[src/rtl/mem_arbiter.sv]
// mem_arbiter: two-master burst arbiter (data cache D, instruction cache I) onto one memory-controller port.
module mem_arbiter #(
  parameter int DATA_WIDTH    = 32,
  parameter int ADDR_WIDTH    = 32,
  parameter int PRIORITY_MODE = 0
) (
  input  logic                  clk,
  input  logic                  rst_n,
  input  logic [ADDR_WIDTH-1:0] d_mem_addr,
  input  logic                  d_mem_enable,
  input  logic                  d_mem_rw,
  input  logic [DATA_WIDTH-1:0] d_mem_write,
  output logic [DATA_WIDTH-1:0] d_mem_read,
  output logic                  d_mem_read_valid,
  output logic                  d_mem_write_req,
  output logic                  d_mem_last,
  input  logic [ADDR_WIDTH-1:0] i_mem_addr,
  input  logic                  i_mem_enable,
  output logic [DATA_WIDTH-1:0] i_mem_read,
  output logic                  i_mem_read_valid,
  output logic                  i_mem_last,
  output logic [ADDR_WIDTH-1:0] mem_addr,
  output logic                  mem_enable,
  output logic                  mem_rw,
  output logic [DATA_WIDTH-1:0] mem_write,
  input  logic [DATA_WIDTH-1:0] mem_read,
  input  logic                  mem_read_valid,
  input  logic                  mem_write_req,
  input  logic                  mem_last,
  output logic                  grant_d,
  output logic                  grant_i,
  output logic                  busy
);
  localparam logic MEM_READ = 1'b0;
  typedef enum logic [1:0] {IDLE, GRANT_D, GRANT_I, GAP} state_t;
  state_t state_q, state_d;
  logic   last_d_q, last_d_d;
  logic   pick_d;
  always_comb begin
    pick_d   = d_mem_enable && (!i_mem_enable || PRIORITY_MODE != 0 || !last_d_q);
    state_d  = state_q;
    last_d_d = last_d_q;
    case (state_q)
      IDLE, GAP: begin
        state_d  = pick_d ? GRANT_D : i_mem_enable ? GRANT_I : IDLE;
        last_d_d = pick_d ? 1'b1 : i_mem_enable ? 1'b0 : last_d_q;
      end
      GRANT_D: state_d = (mem_last || !d_mem_enable) ? GAP : GRANT_D;
      GRANT_I: state_d = (mem_last || !i_mem_enable) ? GAP : GRANT_I;
    endcase
  end
  // last_d_q low after reset: I counts as last owner, so D wins the first conflict
  always_ff @(posedge clk or negedge rst_n) begin
    if (!rst_n) begin
      state_q  <= IDLE;
      last_d_q <= 1'b0;
    end else begin
      state_q  <= state_d;
      last_d_q <= last_d_d;
    end
  end
  assign grant_d          = state_q == GRANT_D;
  assign grant_i          = state_q == GRANT_I;
  assign busy             = grant_d | grant_i;
  assign mem_addr         = grant_d ? d_mem_addr : grant_i ? i_mem_addr : '0;
  assign mem_enable       = grant_d ? d_mem_enable : grant_i & i_mem_enable;
  assign mem_rw           = grant_d ? d_mem_rw : MEM_READ;
  assign mem_write        = grant_d ? d_mem_write : '0;
  assign d_mem_read       = mem_read;
  assign i_mem_read       = mem_read;
  assign d_mem_read_valid = grant_d & mem_read_valid;
  assign d_mem_write_req  = grant_d & mem_write_req;
  assign d_mem_last       = grant_d & mem_last;
  assign i_mem_read_valid = grant_i & mem_read_valid;
  assign i_mem_last       = grant_i & mem_last;
endmodule
[config.mk]
export PLATFORM = asap7
export DESIGN_NAME = mem_arbiter
export DESIGN_NICKNAME = d
export VERILOG_FILES = /design/src/rtl/mem_arbiter.sv
export SDC_FILE = /design/constraint.sdc
export NUM_CORES = 1
export LEC_CHECK = 0
export CORE_AREA = 0.8 0.8 8.8 9
export CORNER = BC
export CTS_BUF_LIST = BUFx8_ASAP7_75t_R BUFx16f_ASAP7_75t_R
export CTS_CLUSTER_DIAMETER = 50
export DETAILED_ROUTE_END_ITERATION = 10
export DIE_AREA = 0 0 9.6 9.8
export DONT_BUFFER_PORTS = 1
export PLACE_DENSITY = 0.4
export REMOVE_ABC_BUFFERS = 1
export SLEW_MARGIN = 20
export SYNTH_ARGS = -nofsm -noshare
export SYNTH_HDL_FRONTEND = slang
export SYNTH_SLANG_ARGS = --single-unit
[constraint.sdc]
# times in ps, capacitances in fF
create_clock -name clk -period 440 [get_ports clk]
set_input_delay 88 -clock clk [delete_from_list [all_inputs] [get_ports clk]]
set_output_delay 88 -clock clk [all_outputs]
set_load 3 [all_outputs]
* Word level (Yosys, flattened, before mapping)
Cells that the tools add are included.
W data, S select, Z words.
** Storage, ports and cells
- Logic and storage cells :: 35
- Bits of input ports :: 136
- Output and inout port bits :: 138
- Register bits :: 3
** Cells by class
- Reductions and logical operators :: 11
- Equal/unequal tests :: 3
- Muxes and demuxes :: 12
- Bitwise gates (word level) :: 7
** Operators by type and width (number)
- $mux W32 :: 3
- $and A1 B1 Y1 :: 6
- $mux W2 :: 3
- $pmux W2 S3 :: 1
- $mux W1 :: 5
- $eq A2 B2 Y1 const B :: 2
- $logic_not A1 Y1 :: 3
- $logic_or A1 B1 Y1 :: 3
- $eq A2 B1 Y1 const B :: 1
- $logic_not A2 Y1 :: 1
- $reduce_and A2 Y1 :: 1
- $reduce_bool A2 Y1 :: 1
- $reduce_or A2 Y1 :: 1
- $logic_and A1 B1 Y1 :: 1
- $or A1 B1 Y1 :: 1

* Depth between registers and ports, before layout
Gate-level depths: netlist (run 1).
- Depth after elaboration :: 5
- Gate-level depth with buffers :: 4
- Gate-level depth less buffers :: 3

* Least setup slack after synthesis (run 1)
Ideal clock, no wire load.
- Path kind :: register to output
- Start :: register state_q[0]
- End :: output mem_addr[10]
- Path slack :: 225.5 ps
- Data required time :: 352.0 ps
- Buffers on the path :: 1
- Cell stages (with the launch flop) :: 5
- Arrival :: 126.5 ps
- Cell sequence :: DFFASRHQNx1 > INVx2 > AND2x4 > BUFx3 > AO22x2
** Between the ends
- Longest elaborated chain between the ends :: 3
- Elaborated cells on any way between the ends :: 4
- Classes of those cells :: eq/ne: 2; mux: 2
** RTL lines
- start: declaration :: RTL line 36 : state_t state_q, state_d;
- start signal: assignment :: RTL line 58 : state_q <= state_d;
- $eq A2 B2 Y1 :: RTL line 63 : assign grant_i = state_q == GRANT_I;
- $mux W32 :: RTL line 65 : assign mem_addr = grant_d ? d_mem_addr : grant_i ? i_mem_addr : '0;
- $mux W32 (*) :: RTL line 65
- end: declaration :: RTL line 22 : output logic [ADDR_WIDTH-1:0] mem_addr,
Mark *: on every way between the ends. The rest lies on a longest branch, timed or not.

* Worst setup path in the final report (run 1)
- Start :: register state_q[0]
- End :: output mem_enable
** Between the ends
- Elaborated cells on any way between the ends :: 4
- Classes of those cells :: eq/ne: 2; mux: 1; bitwise: 1
** RTL lines
- $eq A2 B1 Y1 :: RTL line 62 : assign grant_d = state_q == GRANT_D;
- net grant_d :: RTL line 30 : output logic grant_d,
- $mux W1 :: RTL line 66 : assign mem_enable = grant_d ? d_mem_enable : grant_i & i_mem_enable;
- end: declaration :: RTL line 23 : output logic mem_enable,
The timed path passes the listed nets, and every way through them passes these cells.

==> results.ini, run 1 <==
[outcome]
status = completed

[layout]
multiInputGateArea_um2 = 9.49
nFillCells = 261
drive_gt1_share_pct = 41.8
finalCoreUtilization_pct = 20.8
seqCellArea_um2 = 1.14
area_growth_pct = -22.2
nNetsFinal = 235
antenna_cells = 0

[synth]
async_flop_share_pct = 100
ys_seq_elements = 3
ys_seq_area_share_pct = 6.62
ys.warnings.count = 1
syn_avg_cell_area_um2 = 0.102
synth.area.top_cells = BUFx2 28%, AO22x2 25%, AND3x1 19%, DFFASRHQNx1 6.6%, BUFx6f 5.9%
synth.largest_area_cell = BUFx2
synth_common_cells = 67 x BUFx2, 38 x AND3x1, 29 x AO22x2
synth_most_common_cell = BUFx2
synth_top_area_share_pct = 28.4
synth.distinct_cells = 19
netlist_area_um2 = 17.2
synth_cells = 169
synthFlopType = DFFASRHQNx1

[floorplanning]
die_h_um = 9.80
die_area_um2 = 94.1
start_util_pct = 26.7
pin_count = 274
row_count = 30
coreArea_um2 = 64.3
die_w_um = 9.60

[cts]
cts_inserted_buffers = 3
cts.sinks = 3
h-tree-depth = 1
cts_setup_buffers = 0
clock-root-buffer = BUFx8
tritoncts = built
clkTransAtPathRegs_ps = 6
ctsResizeCount = 0
insertion_delay_ps = 30
clockBufferDepth = 2
cts_hold_buf = 0

[global_route]
grt_max_degree = 39
grt_overflow_total = 0
grt_pass1_vias = 1388
grt_use_total_pct = 10.6
grt_pass1_wl_um = 1080

[critical_path]
crit_arrival_ps = 222
critPathLaunchType = flip-flop
cp.required_ps = 352
endpoint_kind = output pin
path_max_fanout = 38
setup.worst_path.class = reg -> out
r2r_slack_ps = 266

[timing]
fin_skew_ps = 0.299
worst_pin_slew_ps = 97.8
rsz0062_at_grt = no
slew_viol_final = 0
setup_viol = 0
tns_ps = 0
period_minus_slack_ps = 310
min_period_over_period_pct = 70.3
hold_viol = 0
max_freq_mhz = 3230
worst_slack_ps = 131
slew-limit-headroom_pct = 69.4

[power]
max-vdd-ir-drop_uv = 2890
leakagePower_nw = 7.16
cellPowerDensity_nw_per_um2 = 26600

[placed_design]
hpwl_um = 819
gp_congestion = 0.585
port_buffers = 0
dp_slack_ps = 165

[drt]
drtIter0Drc = 49
routed_wl_um = 910
postRouteAntennaNets = 0
vias = 1345
via_per_inst = 8.51
wire_per_inst_um = 5.76
drtPass1Iterations = 2
drc = 0

[min_path]
holdCritPathClass = in -> async

[run]
cap_violations = 0

==> sequential cells by signal, summed over array words and instances (netlist names) <==
name / flops
state_q: 2
last_d_q: 1
==> per-layer routing <==
metal,up-vias,GRT usage (%),routed length [um]
M5,63,23.0,304
M4,143,11.8,222
M1,391,-,-
M7,-,0,0
M2,483,7.45,125
M6,7,10.3,73
M3,258,9.13,183
==> stage by stage <==
step | total power, mW | std cells | hold WS [ps] | cell area, um^2
6_report | 0.355 | 158 | 39.3 | 13.4
5_1_grt | 0.369 | 158 | 38.4 | 13.4
4_1_cts | 0.357 | 158 | 39.1 | 13.4
3_5_place_dp | 0.319 | 154 | 42.9 | 12.8
3_3_place_gp | 0.317 | 154 | 42.1 | 12.8
2_1_floorplan | 0.296 | 93 | 40.8 | 11.0
==> cells by family after synthesis <==
group | Yosys count | synth area share [%]
buffers and inverters | 82 | 37.9
AND/OR/NAND/NOR | 45 | 24.1
AO/OA/AOI/OAI | 37 | 30.2
flip-flops | 3 | 6.62
XOR/XNOR | 1 | 0.933
other | 1 | 0.254
==> where the power goes <==
part           internal (mW)  switching [mW]  total (mW)
combinational         0.0984           0.186       0.284
sequential            0.0189          0.0150      0.0339
clock                 0.0311         0.00624      0.0373
total                  0.148           0.207       0.355
==> critical path: stages, from the launching register on <==
cell         delay, ps
DFFASRHQNx1         56
INVx2               51
AND2x4              40
AO22x1              34
==> area by class of cell <==
| type | instances | share of cell area, % |
|---|---|---|
| clock buffer | 3 | 3.93 |
| clock inverter | 1 | 0.327 |
| inverter | 4 | 1.53 |
| multi-input combinational | 83 | 71.0 |
| sequential | 3 | 8.51 |
| tap | 60 | 13.1 |
| tie | 3 | 0.981 |
| timing repair buffer | 1 | 0.654 |
==> final timing paths <==
kind / start / endpoint / cells past startpoint
max reg2reg: state_q[1] / state_q[1] / 3
min: rst_n / state_q[0] / 0
max in group asynchronous: rst_n / state_q[1] / 0
min in group clk: last_d_q / last_d_q / 1
min reg2reg: last_d_q / last_d_q / 1
max: state_q[0] / mem_enable / 3
==> cell usage in the layout, fill, tap and decap left out <==
master       instances
AND2x4               3
AND3x1              38
AO21x1               1
AO22x1               4
AO22x2              29
BUFx3                1
BUFx8                3
DFFASRHQNx1          3
INVx1                3
INVx2                2
NAND2x1              1
NOR2x1               1
OA21x2               2
OAI22x1              1
OR4x1                2
TIEHIx1              3
XOR2x2               1
Power figures use the tool's default switching activity.
==> inputs of run 2 (changes only) <==
--- a/config.mk
+++ b/config.mk
@@ -5,14 +5,15 @@
 export SDC_FILE = /design/constraint.sdc
 export NUM_CORES = 1
 export LEC_CHECK = 0
-export CORE_AREA = 0.8 0.8 8.8 9
+export ABC_AREA = 1
+export CORE_AREA = 0.8 0.8 8.7 8.9
 export CORNER = BC
 export CTS_BUF_LIST = BUFx8_ASAP7_75t_R BUFx16f_ASAP7_75t_R
 export CTS_CLUSTER_DIAMETER = 50
 export DETAILED_ROUTE_END_ITERATION = 10
-export DIE_AREA = 0 0 9.6 9.8
+export DIE_AREA = 0 0 9.5 9.7
 export DONT_BUFFER_PORTS = 1
-export PLACE_DENSITY = 0.4
+export PLACE_DENSITY = 0.41
 export REMOVE_ABC_BUFFERS = 1
 export SLEW_MARGIN = 20
 export SYNTH_ARGS = -nofsm -noshare
==> constraint.sdc (replaced) <==
# times in ps, capacitances in fF
create_clock -name clk -period 310 [get_ports clk]
set_input_delay 62 -clock clk [delete_from_list [all_inputs] [get_ports clk]]
set_output_delay 62 -clock clk [all_outputs]
set_load 3 [all_outputs]
==> run 2 against run 1 <==
First-iteration DRC count fell by 6.1%; synthesized area rose by 1.9%; final area grew 6.5%; worst setup slack worse by 72 ps; hold slack worse by 26 ps; critical path type unchanged.
==> results.ini, run 2 <==
[outcome]
status = completed

[floorplanning]
coreArea_um2 = 61.7
start_util_pct = 28.4
die_h_um = 9.70
die_area_um2 = 92.2
pin_count = 274
row_count = 29
die_w_um = 9.50

[cts]
clockBufferDepth = 2
cts_inserted_buffers = 3
h-tree-depth = 1
cts_hold_buf = 0
ctsResizeCount = 0
cts.sinks = 3
insertion_delay_ps = 31
clock-root-buffer = BUFx8
clkTransAtPathRegs_ps = 7
cts_setup_buffers = 0
tritoncts = built

[placed_design]
hpwl_um = 927
post_dp_cell_area_um2 = 13.7
gp_congestion = 0.651
port_buffers = 0

[critical_path]
r2r_slack_ps = 131
cp.required_ps = 248
critPathLaunchType = flip-flop
r2r-start = state_q[1]
r2r-end = state_q[0]
endpoint_kind = output pin
setup.worst_path.class = reg -> out
worstSetupStartpoint = state_q[0]
path_max_fanout = 37
rr_worst_depth = 4
crit_arrival_ps = 189

[timing]
slew_viol_final = 0
worst_pin_slew_ps = 72.5
rsz0062_at_grt = no
max_freq_mhz = 3980
tns_ps = 0
hold_viol = 0
min_period_over_period_pct = 81.0
fin_skew_ps = 0.370
setup_viol = 0
slew-limit-headroom_pct = 77.3
period_minus_slack_ps = 251

[synth]
synth.distinct_cells = 20
synth_top_area_share_pct = 30.0
synth_cells = 175
async_flop_share_pct = 100
ys_seq_area_share_pct = 6.49
synth.area.top_cells = BUFx2 30%, AO22x2 23%, AND3x1 19%, DFFASRHQNx1 6.5%, AO22x1 3.7%
synth_most_common_cell = BUFx2
synthFlopType = DFFASRHQNx1
synth.largest_area_cell = BUFx2
ys.warnings.count = 1
netlist_area_um2 = 17.5
ys_seq_elements = 3
synth_common_cells = 72 x BUFx2, 38 x AND3x1, 28 x AO22x2
syn_avg_cell_area_um2 = 0.100

[drt]
drtIter0Drc = 46
via_per_inst = 8.76
routed_wl_um = 1010
drtPass1Iterations = 4
vias = 1454
drc = 0
postRouteAntennaNets = 0
wire_per_inst_um = 6.08

[layout]
layout_commonest_cell = AND3x1
largest_register_ffs = 2
regMostFlops = state_q
area_growth_pct = -18.7
antenna_cells = 0
drive_gt1_share_pct = 38.9
final_area_um2 = 14.2
nNetsFinal = 245
largestRegisters = state_q x2, last_d_q x1
final_cell_mix = 38 x AND3x1, 28 x AO22x2, 5 x AO22x1, 5 x INVx1

[run]
cap_violations = 0

[power]
cellPowerDensity_nw_per_um2 = 38900
leakagePower_nw = 7.56
max-vdd-ir-drop_uv = 4810

[min_path]
holdCritPathClass = in -> async

[global_route]
grt_use_total_pct = 12.4
grt_pass1_wl_um = 1230
grt_max_degree = 38
grt_overflow_total = 0
grt_pass1_vias = 1385

[run 2: logic make-up after synthesis]
logic type                count (synthesis)  synth area share (%)
AOI/OAI and AO/OA                        38                  30.2
xor gates and xnor gates                  2                  1.83
buffers and inverters                    84                  37.1
DFF                                       3                  6.49
other                                     1                 0.250
and+or+nand+nor                          47                  24.1
[run 2: worst max-delay path by stage]
stage and to:
2_1_floorplan mem_addr[0], 3_3_place_gp mem_addr[31], 3_5_place_dp mem_addr[1], 4_1_cts mem_addr[31], 5_1_grt mem_addr[9], 6_report mem_addr[9]
[run 2: cell type report]
cell class / instances / area, um^2
timing repair buffer: 5 / 0.496
clock inverter: 1 / 0.0437
clock buffer: 3 / 0.525
inverter: 6 / 0.379
fill: 275 / 47.5
tie: 3 / 0.131
tap: 58 / 1.69
sequential: 3 / 1.14
multi-input combinational: 87 / 9.84
[run 2: where the power goes]
group          switching (mW)  leakage (nW)  internal [mW]  total, mW
logic                   0.303          6.73          0.159      0.461
registers              0.0121         0.361         0.0271     0.0392
clock network         0.00953         0.473         0.0442     0.0537
total                   0.324          7.56          0.230      0.554
[run 2: worst max-delay path: stages, from the launching register on]
cell and delay, ps:
DFFASRHQNx1 57, INVx8 21, NOR2x2 11, BUFx6f 20, AO22x2 34
[run 2: through the flow]
step	setup slack (ps)	util (%)	cells	hold WS, ps	total power, mW
finish	58.8	23.1	166	13.0	0.554
detailed placement	93.2	22.2	162	45.2	0.503
global placement	96.3	22.2	162	45.2	0.499
CTS	60.9	23.1	166	12.9	0.557
floorplan	14.1	-	99	45.1	0.452
global route	52.2	23.1	166	12.7	0.575
[run 2: layer usage]
| metal | share of wire (%) | vias to the layer above | GRT usage, % | routed length (um) |
|---|---|---|---|---|
| M7 | 0.89 | - | 0.938 | 9 |
| M6 | 5.5 | 14 | 8.01 | 55 |
| M5 | 35 | 65 | 25.6 | 352 |
| M4 | 26 | 178 | 16.2 | 263 |
| M3 | 19 | 261 | 10.5 | 193 |
| M2 | 13 | 525 | 9.08 | 135 |
| M1 | - | 411 | - | - |
==> inputs of run 3 (changes only) <==
--- a/config.mk
+++ b/config.mk
@@ -6,14 +6,14 @@
 export NUM_CORES = 1
 export LEC_CHECK = 0
 export ABC_AREA = 1
-export CORE_AREA = 0.8 0.8 8.7 8.9
+export CORE_AREA = 0.8 0.8 8.6 8.8
 export CORNER = BC
 export CTS_BUF_LIST = BUFx8_ASAP7_75t_R BUFx16f_ASAP7_75t_R
 export CTS_CLUSTER_DIAMETER = 50
 export DETAILED_ROUTE_END_ITERATION = 10
-export DIE_AREA = 0 0 9.5 9.7
+export DIE_AREA = 0 0 9.4 9.6
 export DONT_BUFFER_PORTS = 1
-export PLACE_DENSITY = 0.41
+export PLACE_DENSITY = 0.44
 export REMOVE_ABC_BUFFERS = 1
 export SLEW_MARGIN = 20
 export SYNTH_ARGS = -nofsm -noshare
==> constraint.sdc (replaced) <==
# times in ps, capacitances in fF
create_clock -name clk -period 210 [get_ports clk]
set_input_delay 42 -clock clk [delete_from_list [all_inputs] [get_ports clk]]
set_output_delay 42 -clock clk [all_outputs]
set_load 3 [all_outputs]
==> run 3 against run 2 <==
The flow now finishes with violations (setup timing); clock-buffer cell count unchanged; critical path type unchanged; largest cell class unchanged; combinational power increased by 67%; global-route usage about the same; critical endpoint is now mem_addr[21]; largest power group unchanged.
==> results.ini, run 3 (synthesis results as in run 2) <==
[power]
p_int_uw = 396
switching_share_pct = 56.1
power_switching_uw = 505
p_comb_share_pct = 85.5
leakagePower_nw = 8.67
clockPowerShare_pct = 8.8
p_seq_share_pct = 5.7
cellPowerDensity_nw_per_um2 = 58500
max-vdd-ir-drop_uv = 7120

[floorplanning]
die_w_um = 9.40
pin_count = 274
row_count = 29
coreArea_um2 = 60.9
die_h_um = 9.60
start_util_pct = 28.8
die_area_um2 = 90.2

[run]
cap_violations = 0

[placed_design]
hpwl_um = 890
gp_congestion = 0.638
port_buffers = 0

[timing]
worst_pin_slew_ps = 57.8
setup_viol = 25
slew-limit-headroom_pct = 81.9
min_period_over_period_pct = 102
slew_viol_final = 0
period_minus_slack_ps = 214
fin_skew_ps = 0.430
worst_slack_ps = -3.52
hold_viol = 0
timing.hold.ws_ps = 4.66
max_freq_mhz = 4680

[global_route]
grt_overflow_total = 0
grt_max_degree = 37
grt_pass1_wl_um = 1210
grt_use_total_pct = 12.4
grt_pass1_vias = 1531

[critical_path]
setup.worst_path.class = reg -> out
cpMaxStageDelayCell = DFFASRHQNx1
rr_worst_depth = 6
max_stage_delay_ps = 56
path_max_fanout = 35
cp.required_ps = 168
path_cells = INVx2 -> NOR2x2 -> BUFx12f -> AO22x2
r2r-end = state_q[0]
critPathLaunchType = flip-flop
endpoint_kind = output pin
crit_arrival_ps = 172
r2r_slack_ps = 53
r2r-start = state_q[0]

[layout]
final_cell_mix = 38 x AND3x1, 32 x AO22x2, 7 x BUFx3
area_growth_pct = -12.1
layout_commonest_cell = AND3x1
antenna_cells = 0
nNetsFinal = 253
regMostFlops = state_q
largest_register_ffs = 2
largestRegisters = state_q x2, last_d_q x1
nFillCells = 283
finalCoreUtilization_pct = 25.3
drive_gt1_share_pct = 46.6

[drt]
wire_per_inst_um = 5.71
drc = 0
drtPass1Iterations = 4
routed_wl_um = 994
vias = 1521
postRouteAntennaNets = 0
drtIter0Drc = 9
via_per_inst = 8.74

[outcome]
violations = setup timing
status = finished with violations

[min_path]
holdCritPathClass = in -> async

[cts]
cts_inserted_buffers = 3
cts.sinks = 3
clock-root-buffer = BUFx8
tritoncts = built
insertion_delay_ps = 31
clkTransAtPathRegs_ps = 7
h-tree-depth = 1
clockBufferDepth = 2

-- run 3: changes by cell type in the layout (fill, tap and decap cells not counted), sizes merged --
cell | previous run | this run
BUF | 8 | 16
-- run 3: what timing repair did --
action / 4_1_cts / 5_1_grt
setup endpoints to repair: 35 / 45
resized for setup: 1 / 9
pin swaps: 0 / 19
hold endpoints to repair: 3 / 0
hold buffers: 1 / 0
setup buffers: 0 / 3
-- run 3: worst max path at each step --
stage	startpoint	endpoint	slack [ps]	depth (start not counted)
after floorplan	state_q[1]	mem_addr[0]	-66	2
after global placement	state_q[0]	mem_write[31]	32	4
after detailed placement	state_q[0]	mem_write[31]	31	4
after CTS	state_q[1]	mem_addr[31]	2	4
after global routing	state_q[1]	mem_addr[21]	-6	4
final	state_q[1]	mem_addr[21]	-4	4
-- run 3: routing by layer --
layer  vias to the layer above  global-route usage (%)  wire length [um]
M2                         604                    11.4               163
M1                         427                       -                 -
M5                          18                    21.2               294
M7                           -                       0                 0
M3                         257                    11.2               205
M6                           2                    5.27                41
M4                         213                    19.4               290
-- run 3: critical path, delay by kind of cell, from the launching register on --
| family | cells | cell delay [ps] |
|---|---|---|
| AOI/OAI and AO/OA | 1 | 29 |
| buffers and inverters | 2 | 31 |
| DFF | 1 | 56 |
| and+or+nand+nor | 1 | 11 |
-- run 3: metrics by stage --
stage	area, um^2	total power [mW]	worst slack, ps	setup TNS [ps]	instances
after floorplan	11.5	0.668	-65.9	-2200	99
after global placement	14.1	0.766	32.1	0	166
after detailed placement	14.1	0.774	31.2	0	166
after CTS	14.8	0.858	1.74	0	171
after global routing	15.4	0.931	-5.85	-106	174
final	15.4	0.901	-3.52	-54.1	174
-- run 3: final cells by class --
class / instances / area (um^2) / area share [%]
Tap cell: 58 / 1.69 / 11.0
Tie cell: 3 / 0.131 / 0.852
Clock buffer: 3 / 0.525 / 3.41
Sequential cell: 3 / 1.14 / 7.39
Timing Repair Buffer: 13 / 1.59 / 10.3
Clock inverter: 1 / 0.0437 / 0.284
Inverter: 6 / 0.379 / 2.46
Multi-Input combinational cell: 87 / 9.90 / 64.3
-- run 3: power groups by stage --
| stage | combinational, mW | clock (mW) | sequential (mW) |
|---|---|---|---|
| after detailed placement | 0.723 | 0 | 0.0515 |
| final | 0.770 | 0.0790 | 0.0518 |
| after global routing | 0.797 | 0.0815 | 0.0524 |
| after floorplan | 0.574 | 0 | 0.0941 |
| after CTS | 0.727 | 0.0801 | 0.0512 |
| after global placement | 0.715 | 0 | 0.0511 |
